**src/rtl/multicycle_ctrl.sv**
```systemverilog
// multicycle_ctrl: RV32I multi-cycle sequencer (FETCH/DECODE/EXEC/MEM/WB) with memory timeout and halt.
// Define MULTICYCLE_PERF_CNT_EN to build the cycle/instret performance counters; otherwise they read 0.
module multicycle_ctrl #(
  parameter int MEM_TIMEOUT = 16
) (
  input  logic        clk,
  input  logic        rst_n,
  input  logic        imem_ack,
  input  logic        dmem_ack,
  input  logic        is_load,
  input  logic        is_store,
  input  logic        is_halt,
  input  logic        reg_we,
  input  logic        is_branch,
  input  logic        is_jal,
  input  logic        is_jalr,
  input  logic        br_taken,
  output logic        imem_req,
  output logic        dmem_req,
  output logic        dmem_we,
  output logic        ir_we,
  output logic        pc_we,
  output logic [1:0]  pc_sel,
  output logic        rf_we,
  output logic [2:0]  state,
  output logic        halted,
  output logic        err,
  output logic [31:0] cycle_cnt,
  output logic [31:0] instret_cnt
);
  typedef enum logic [2:0] {FETCH = 3'd0, DECODE = 3'd1, EXEC = 3'd2, MEM = 3'd3,
                            WB = 3'd4, HALT = 3'd5, ERROR = 3'd6} state_t;
  localparam logic [7:0] LAST = 8'(MEM_TIMEOUT - 1);
  state_t     st;
  logic [7:0] wait_cnt;
  logic       f_load, f_store, f_halt, f_rwe, f_br, f_jal, f_jalr, f_taken;
  logic       waiting, in_wb, retire;
  assign waiting = (st == FETCH && !imem_ack) || (st == MEM && !dmem_ack);
  always_ff @(posedge clk) begin
    if (!rst_n) begin
      st <= FETCH;
      wait_cnt <= '0;
      {f_load, f_store, f_halt, f_rwe, f_br, f_jal, f_jalr, f_taken} <= '0;
    end else begin
      case (st)
        FETCH: st <= imem_ack ? DECODE : (wait_cnt == LAST) ? ERROR : FETCH;
        DECODE: begin
          {f_load, f_store, f_halt, f_rwe, f_br, f_jal, f_jalr} <=
            {is_load, is_store, is_halt, reg_we, is_branch, is_jal, is_jalr};
          st <= EXEC;
        end
        EXEC: begin
          f_taken <= br_taken;
          st <= f_halt ? HALT : (f_load || f_store) ? MEM : WB;
        end
        MEM: st <= dmem_ack ? (f_store ? FETCH : WB) : (wait_cnt == LAST) ? ERROR : MEM;
        WB: st <= FETCH;
        default: st <= st;
      endcase
      // Counter restarts whenever the request is not stalling, which covers entry to FETCH and MEM
      wait_cnt <= waiting ? wait_cnt + 8'd1 : 8'd0;
    end
  end
  // While reset is held every output reads 0, including the fetch request
  always_comb begin
    in_wb    = rst_n && st == WB;
    imem_req = rst_n && st == FETCH;
    dmem_req = rst_n && st == MEM;
    ir_we    = imem_req && imem_ack;
    dmem_we  = dmem_req && f_store;
    retire   = in_wb || (dmem_we && dmem_ack);
    pc_we    = retire;
    pc_sel   = !in_wb ? 2'd0 : f_jalr ? 2'd2 : (f_jal || (f_br && f_taken)) ? 2'd1 : 2'd0;
    rf_we    = in_wb && f_rwe;
    halted   = rst_n && st == HALT;
    err      = rst_n && st == ERROR;
    state    = rst_n ? st : FETCH;
  end
`ifdef MULTICYCLE_PERF_CNT_EN
  logic [31:0] cyc, ret;
  always_ff @(posedge clk) begin
    if (!rst_n) begin
      cyc <= '0;
      ret <= '0;
    end else begin
      if (st != HALT && st != ERROR) cyc <= cyc + 32'd1;
      if (retire) ret <= ret + 32'd1;
    end
  end
  assign cycle_cnt   = cyc;
  assign instret_cnt = ret;
`else
  assign cycle_cnt   = '0;
  assign instret_cnt = '0;
`endif
endmodule
```
**config.mk**
```make
export PLATFORM = asap7
export DESIGN_NAME = multicycle_ctrl
export DESIGN_NICKNAME = d
export VERILOG_FILES = /design/src/rtl/multicycle_ctrl.sv
export SDC_FILE = /design/constraint.sdc
export NUM_CORES = 1
export LEC_CHECK = 0
export ABC_AREA = 1
export BUFFER_PORTS_ARGS = -buffer_cell BUFx2_ASAP7_75t_R
export CORE_ASPECT_RATIO = 1.1
export CORE_MARGIN = 1.5
export CORE_UTILIZATION = 43
export CORNER = WC
export CTS_CLUSTER_SIZE = 8
export DETAILED_ROUTE_END_ITERATION = 12
export HOLD_SLACK_MARGIN = 2.0
export PLACE_DENSITY = 0.78
export SYNTH_ARGS = -nofsm -noshare
export SYNTH_HDL_FRONTEND = slang
export SYNTH_SLANG_ARGS = --single-unit
```
**constraint.sdc**
```tcl
# times in ps, capacitances in fF
create_clock -name clk -period 340 [get_ports clk]
set_clock_uncertainty 15 [all_clocks]
set_input_delay 17 -clock clk [delete_from_list [all_inputs] [get_ports clk]]
set_output_delay 17 -clock clk [all_outputs]
set_load 1 [all_outputs]
```
==> flow_summary.ini, run 1 <==
[outcome]
outcome = finished with violations
violations = setup timing

[min_path]
worstHoldPathType = input pin to flip-flop
min_from = is_load
holdPathStages = 4
whs_endpoint = f_load

[layout]
layout_common_cells = TIELOx1 (64), BUFx2 (44), INVx1 (22)
final_util = 0.576
multiInputGateArea_um2 = 10.9
final_common_cell = TIELOx1
drive_gt1_frac = 0.428
n_fill_cell = 274
num_antenna_cells = 0
final_nets = 289
area_delta_synth_final_pct = 28.4
regArea_um2 = 5.54

[critical_path]
worstPathMaxFanout = 3
regToRegSetupSlack_ps = -24
start_kind = flip-flop
critical_path_arrival_ps = 340
path_delay_family = flip-flops
cp_common_cell = BUFx3
r2r_end = wait_cnt[1]
worstSetupPathType = flip-flop to output port
worstSetupEndpointType = output port
r2r-start = st[2]
path_buf_inv = 3
r2r_cells = 7
cp_cell_sequence = INVx1 > BUFx3 > NOR2x1 > AND3x1 > AO21x1 > BUFx3
crit_path_max_incr_delay_ps = 100
cp_slowest_cell = DFFHQNx1
crit_required_ps = 308

[drt]
drc = 0
wl_per_cell_um = 1.47
drt_first_pass_iters = 2
vias = 1610
route.m4.wl_um = 49
wirelength_um = 485
first_iter_violations = 20
m3_length_um = 240
ant_nets = 0
via_per_inst = 4.88
wl_m2_um = 159

[synthesis]
syn_area_per_cell_um2 = 0.104
yosys_warnings = 1
ys_seq_area_frac = 0.247
synth_simple_gate_area_share = 0.254
synth-seq-cells = 19
synthAdderAreaFrac = 0
postSynthCellCount = 215
synth_compound_area_frac = 0.146
yosysUniqueCellTypes = 25
synth_xor_area_frac = 0.0286
synth_comb_area_leader = buffers and inverters
netlist_area_um2 = 22.4

[timing]
hold_viol_final = 0
fin_crit_ps = 372
max_slew_margin = 0.587
worstMarginPinSlew_ps = 132
maxSlewViolCount = 0
setup-violations-final = 27
min_period_over_period = 1.09
fmax_mhz = 2690
rsz0062_at_grt = yes
worst_slack_ps = -32.1

[flow_run]
maxCapViolations = 0

[floorplan]
core-area_um2 = 50.0
fp.dieW_um = 9.89
start_util = 0.449
dieArea_um2 = 105
die_y_um = 10.6
io_pins = 89
core.rowCount = 27

[global_routing]
grt_max_degree = 15
grt_pass1_vias = 1560
grt_pass1_wl_um = 690
grt_usage = 0.0507
grt-ovfl-total = 0

[power]
intPower_uw = 109
power.density_nw_per_um2 = 5590
p_leak_nw = 385
switching_share = 0.318
seq_power_share = 0.383
p_total_uw = 161
clkPwrFrac = 0.204
ir_drop_mv = 1.57
switchingPower_uw = 51.2
p_comb_frac = 0.414

[clocking]
root_buffer = BUFx2
clkSinkCount = 19
cts_tree = built
cts-htree-levels = 1
cts_buffer_depth = 2
path_clk_slew_ps = 54
numCtsBuffers = 3
worstSkewPairLatency_ps = 69

[place]
dp_hpwl_um = 355
io_buffer_count = 24
globalplace.congestion = 0.477
per-stage QoR:
stage | setup TNS (ps) | instances | worst slack [ps] | area [µm²] | hold slack [ps]
final | -465 | 330 | -32.1 | 28.8 | 8.32
after global routing | -761 | 330 | -44.9 | 28.8 | 5.23
after global placement | -0.258 | 291 | -0.204 | 23.3 | 45.8
after CTS | -201 | 324 | -30.3 | 27.2 | 2.11
after detailed placement | -19.7 | 291 | -4.66 | 23.3 | 45.7
after floorplan | 0 | 278 | 2.75 | 25.2 | 7.49
power by group through the flow:
stage | registers (mW) | clock network, mW | logic [mW]
floorplan | 0.0634 | 0 | 0.0491
global placement | 0.0642 | 0 | 0.0403
detailed placement | 0.0643 | 0 | 0.0405
CTS | 0.0613 | 0.0334 | 0.0569
global route | 0.0618 | 0.0351 | 0.0699
finish | 0.0616 | 0.0328 | 0.0666
how the worst max path moves through the flow:
stage                              to  cells past startpoint  startpoint
after detailed placement  wait_cnt[7]                      5       st[0]
after global placement    wait_cnt[7]                      5       st[0]
after global routing            pc_we                      6       st[2]
final                           pc_we                      6       st[2]
after CTS                       pc_we                      6       st[2]
after floorplan               f_store                      8       st[0]
synthesized netlist by cell type:
library cell / number / area share
BUFx12f: 1 / 0.012
NAND3x1: 2 / 0.014
XOR2x2: 2 / 0.014
OA21x2: 2 / 0.0091
AND2x4: 2 / 0.013
INVx1: 26 / 0.051
NAND2x1: 16 / 0.062
TIELOx1: 1 / 0.0019
AND2x2: 8 / 0.031
OR3x1: 1 / 0.0039
NOR2x1: 15 / 0.058
AOI21x1: 10 / 0.052
NOR2x2: 1 / 0.0065
XNOR2x2: 2 / 0.014
NOR3x1: 3 / 0.021
BUFx6f: 5 / 0.032
AOI22x1: 1 / 0.0065
DFFHQNx1: 19 / 0.25
BUFx2: 69 / 0.22
OA211x2: 6 / 0.031
OAI21x1: 3 / 0.016
INVx4: 1 / 0.0039
AO21x1: 8 / 0.031
OR2x2: 1 / 0.0039
AND3x1: 10 / 0.039
layout make-up:
class / count / area share
well taps: 54 / 0.0547
multi-input cells: 93 / 0.379
flip-flops and latches: 19 / 0.192
tie cells: 64 / 0.0972
repair buffers: 69 / 0.217
inverters: 27 / 0.0455
clock buffers: 4 / 0.0147
cells by family (layout without fill, tap and decap cells):
| logic type | count (synthesis) | count (layout) |
|---|---|---|
| flops | 19 | 19 |
| xor+xnor | 4 | 4 |
| other cells | 1 | 64 |
| compound gates | 30 | 30 |
| simple gates | 59 | 59 |
| buf+inv | 102 | 100 |
routing by layer:
layer,share of wire,GRT usage,vias to the layer above
M3,0.49,0.106,129
M4,0.10,0.0278,50
M5,0.074,0.0208,0
M6,0,0,0
M7,0,0,-
M1,-,-,652
M2,0.33,0.0918,779
what timing repair did:
| item | in CTS | in global routing |
|---|---|---|
| hold buffers | 12 | 1 |
| pin swaps | 6 | 9 |
| gates cloned | 0 | 1 |
| endpoints found under the hold margin | 11 | 1 |
| gates resized for setup | 39 | 23 |
| setup buffers | 17 | 4 |
| endpoints found under the setup margin | 15 | 27 |
sequential cells by signal, summed over array words and instances, names as in the netlist:
| register | cells |
|---|---|
| f_taken | 1 |
| f_halt | 1 |
| f_rwe | 1 |
| f_store | 1 |
| wait_cnt | 8 |
| f_br | 1 |
| f_load | 1 |
| st | 3 |
| f_jal | 1 |
| f_jalr | 1 |
tightest hold or removal path, stage by stage:
cell and delay, ps:
BUFx2 23, BUFx2 26, AO21x1 29, AND2x2 27
No activity file was read; power rests on OpenSTA's default activity.
==> run 2, diff against run 1 <==
CORE_ASPECT_RATIO = 1.5   (was 1.1)
==> flow_summary.ini, run 2 (synthesis gave the netlist of run 1 again) <==
[timing]
worstMarginPinSlew_ps = 126
worst_slack_ps = -36.7
max_slew_margin = 0.606
maxSlewViolCount = 0
fmax_mhz = 2650
setup-violations-final = 20
fin_setup_tns_ps = -339
hold_viol_final = 0
rsz0062_at_grt = yes
min_period_over_period = 1.11
fin_crit_ps = 377

[min_path]
holdPathStages = 4
worstHoldPathType = input pin to flip-flop
min_from = is_load
whs_endpoint = f_load

[place]
dp_hpwl_um = 374
io_buffer_count = 24
dp_cells = 301
globalplace.congestion = 0.519

[floorplan]
start_util = 0.441
core-area_um2 = 50.9
core.rowCount = 32
die_y_um = 11.8
fp.dieW_um = 8.90
dieArea_um2 = 105
io_pins = 89

[drt]
first_iter_violations = 9
vias = 1519
drt_first_pass_iters = 3
wl_per_cell_um = 1.39
drc = 0
wirelength_um = 463
ant_nets = 0
via_per_inst = 4.58

[global_routing]
grt-ovfl-total = 0
grt_pass1_vias = 1601
grt_max_degree = 15
grt_pass1_wl_um = 681
grt_usage = 0.0502

[layout]
num_antenna_cells = 0
final_nets = 281
layout_common_cells = TIELOx1 (64), BUFx2 (42), INVx1 (23)
top_register = wait_cnt
area_delta_synth_final_pct = 20.3
final_common_cell = TIELOx1
drive_gt1_frac = 0.369
largest_register_ffs = 8
reg_top3 = wait_cnt (8), st (3)
n_fill_cell = 318
fin_cells = 332

[clocking]
root_buffer = BUFx2
worstSkewPairLatency_ps = 70
cts-htree-levels = 1
path_clk_slew_ps = 50
clkSinkCount = 19
cts_buffer_depth = 2
numCtsBuffers = 3
cts_tree = built

[critical_path]
worstPathMaxFanout = 4
worstSetupPathType = flip-flop to output port
r2r_cells = 7
start_kind = flip-flop
r2r_end = wait_cnt[6]
critical_path_arrival_ps = 345
worstSetupEndpointType = output port
regToRegSetupSlack_ps = -21
r2r-start = st[2]
crit_required_ps = 308

[outcome]
violations = setup timing
outcome = finished with violations

[power]
ir_drop_mv = 4.93
p_leak_nw = 332
power.density_nw_per_um2 = 5520

[flow_run]
maxCapViolations = 0
run 2: changes by cell type in the layout (fill, tap and decap cells not counted), moves of 4 or more:
cell	previous run	this run
BUFx6f	11	5
NAND2x1	10	15
NAND2x2	6	1
NOR2x1	9	13
NOR2x2	7	3
run 2: worst max-delay path by stage:
stage                              to  start  slack, ps  depth (start not counted)
final                           pc_we  st[2]        -37                          6
after CTS                       pc_we  st[2]        -40                          6
after floorplan               f_store  st[0]          3                          8
after global routing            pc_we  st[2]        -49                          6
after detailed placement  wait_cnt[6]  st[0]         -3                          5
after global placement    wait_cnt[7]  st[0]          1                          5
run 2: report_power, final:
part	switching [mW]	internal [mW]	leakage (nW)
clock network	0.0166	0.0168	7.07
logic	0.0278	0.0264	276
registers	0.00251	0.0588	49.8
run 2: final cells by class:
cell class	count	area [µm²]	area share
Inverter	27	1.27	0.0470
Multi-Input combinational cell	93	10.0	0.372
Sequential cell	19	5.54	0.205
Tap cell	64	1.87	0.0691
Timing Repair Buffer	61	5.06	0.187
Clock buffer	4	0.423	0.0157
Tie cell	64	2.80	0.104
run 2: worst max-delay path, cell delays in order (launching register included):
cell      delay (ps)
DFFHQNx1         107
INVx1             27
BUFx3             34
NOR2x1            14
AND3x1            41
AO21x1            29
BUFx3             25
run 2: metrics by stage:
step	instance area (µm²)	worst slack (ps)	hold WS, ps	total power, mW	utilization
2_1_floorplan	25.2	2.75	7.49	0.113	-
3_3_place_gp	23.6	0.967	44.8	0.104	0.464
3_5_place_dp	23.6	-3.48	45.2	0.104	0.464
4_1_cts	26.1	-39.7	2.14	0.144	0.513
5_1_grt	27.0	-49.0	10.5	0.154	0.531
6_report	27.0	-36.7	12.3	0.149	0.531
run 2: what timing repair did:
item | CTS | global route
hold endpoints to repair | 9 | 2
setup buffers | 7 | 6
gates cloned | 0 | 1
endpoints found under the setup margin | 18 | 21
gates resized for setup | 23 | 12
pin swaps | 8 | 4
hold buffers | 11 | 2
run 2: metal layers:
metal  wire length (µm)  share of wire  global-route usage  up-vias
M1                    -              -                   -      636
M2                  165           0.36              0.0903      741
M3                  219           0.47               0.106      107
M4                   50           0.11              0.0307       35
M5                   27          0.058              0.0175        0
M6                    0              0                   0        0
M7                    0              0                   0        -
==> run 3, diff against run 2 <==
ABC_AREA = 0   (was 1)
CORE_UTILIZATION = 42   (was 43)
==> flow_summary.ini, run 3 <==
[drt]
wl_per_cell_um = 1.48
first_iter_violations = 22
via_per_inst = 4.83
vias = 1527
drt_first_pass_iters = 4
ant_nets = 0
drc = 0
wirelength_um = 468

[layout]
final_common_cell = TIELOx1
reg_top3 = wait_cnt (8), st (3)
fin_cells = 316
final_nets = 267
final_cell_area_um2 = 26.5
drive_gt1_frac = 0.465
num_antenna_cells = 0
n_fill_cell = 296
layout_common_cells = TIELOx1 (64), BUFx2 (56), BUFx3 (20)
top_register = wait_cnt
largest_register_ffs = 8
area_delta_synth_final_pct = 25.2
final_util = 0.549

[synthesis]
postSynthCellCount = 190
synth_area_leaders = DFFHQNx1 (26%), BUFx2 (23%), NAND2x1 (6.6%), AND3x4 (5.8%), OA211x2 (5.5%)
synth-seq-cells = 19
yosysUniqueCellTypes = 29
yosys_warnings = 1
syn_area_per_cell_um2 = 0.112
async_reset_ff_frac = 0
ys.flop_type = DFFHQNx1
yosysMostFrequentCell = BUFx2
synth_largest_area_cell = DFFHQNx1
netlist_area_um2 = 21.2
ys_seq_area_frac = 0.261
synth_top_area_frac = 0.261
synth_commonest_cells = BUFx2 (68), DFFHQNx1 (19), NAND2x1 (16)

[flow_run]
maxCapViolations = 0

[timing]
worstMarginPinSlew_ps = 74.2
min_period_over_period = 1.11
maxSlewViolCount = 0
rsz0062_at_grt = yes
fin_crit_ps = 376
fmax_mhz = 2660
setup-violations-final = 28
worst_slack_ps = -35.9
hold_viol_final = 0
hold_slack_ps = 4.82
max_slew_margin = 0.768

[place]
dpl_cell_area_um2 = 22.7
io_buffer_count = 24
dp_hpwl_um = 370
dp_cells = 278
globalplace.congestion = 0.486

[floorplan]
die_y_um = 11.7
core-area_um2 = 48.4
dieArea_um2 = 103
core.rowCount = 31
start_util = 0.438
fp.dieW_um = 8.80
io_pins = 89

[min_path]
worstHoldPathType = input pin to flip-flop

[power]
p_leak_nw = 358
power.density_nw_per_um2 = 6830
ir_drop_mv = 3.36

[clocking]
numCtsBuffers = 3
cts-htree-levels = 1
clkSinkCount = 19
root_buffer = BUFx2
cts_buffer_depth = 2
cts_tree = built
worstSkewPairLatency_ps = 67
path_clk_slew_ps = 49

[global_routing]
grt_usage = 0.0521
grt_max_degree = 15
grt-ovfl-total = 0
grt_pass1_vias = 1557
grt_pass1_wl_um = 693

[outcome]
outcome = finished with violations
violations = setup timing

[critical_path]
crit_required_ps = 308
start_kind = flip-flop
worstSetupPathType = flip-flop to output port
worstPathMaxFanout = 3
worstSetupEndpointType = output port
critical_path_arrival_ps = 344
==> run 3: cell types whose count changed after synthesis, moves of 3 or more <==
cell,delta
NOR3x1,-3
AO21x1,-6
AO32x1,+5
OR3x1,+5
NOR2x1,-10
INVx1,-19
BUFx3,+8
AND3x1,-4
AND3x4,+6
AOI21x1,-10
OA211x2,+4
==> run 3: area by class of cell <==
class | count | area [µm²] | share of cell area
multi-input combinational | 81 | 9.19 | 0.346
timing repair buffer | 78 | 6.53 | 0.246
sequential | 19 | 5.54 | 0.209
tie | 64 | 2.80 | 0.105
tap | 62 | 1.81 | 0.0681
inverter | 8 | 0.379 | 0.0143
clock buffer | 4 | 0.292 | 0.0110
==> run 3: logic make-up after synthesis <==
| family | count (synthesis) | share of synthesized area |
|---|---|---|
| flip-flops | 19 | 0.261 |
| AO/OA/AOI/OAI | 22 | 0.122 |
| AND/OR/NAND/NOR | 55 | 0.268 |
| XOR/XNOR | 3 | 0.0227 |
| other | 1 | 0.00206 |
| buffers and inverters | 90 | 0.324 |
==> run 3: worst max-delay path, stage by stage, from the launching register on <==
cell and delay, ps:
DFFHQNx1 89, BUFx3 35, AND2x4 30, AND3x1 41, BUFx3 32, AND2x4 27
BUFx6f 21
==> run 3: where the power goes <==
part	internal, mW	switching, mW
registers	0.0645	0.00662
logic	0.0481	0.0371
clock network	0.00933	0.0153
==> run 3: what timing repair did <==
item                                   CTS  global route
pin swaps                                6             4
gates resized for setup                 20            11
setup endpoints to repair               28            28
hold buffers                             8             6
cloned                                   1             0
setup buffers                           12             7
endpoints found under the hold margin    8             6
==> run 3: metal layers <==
layer  part of all wire  up-vias  wire length, µm  track usage
M1                    -      616                -            -
M2                 0.30      745              141       0.0836
M3                 0.46      127              217        0.107
M4                 0.16       39               74       0.0430
M5                0.073        0               34       0.0218
M6                    0        0                0            0
M7                    0        -                0            0
==> run 3: worst paths after layout <==
path,end,startpoint,depth (start not counted),slack (ps)
worst max-delay path,ir_we,st[0],6,-36
worst min-delay path,f_br,is_branch,3,5
worst max register to register,wait_cnt[5],st[1],7,-34
worst min register to register,wait_cnt[6],wait_cnt[6],2,108
==> run 3: metrics by stage <==
| stage | power, mW | setup WS (ps) | TNS, ps |
|---|---|---|---|
| 2_1_floorplan | 0.146 | -27.8 | -303 |
| 3_3_place_gp | 0.136 | -7.12 | -7.29 |
| 3_5_place_dp | 0.136 | -5.96 | -24.4 |
| 4_1_cts | 0.172 | -33.6 | -359 |
| 5_1_grt | 0.188 | -45.9 | -858 |
| 6_report | 0.181 | -35.9 | -604 |
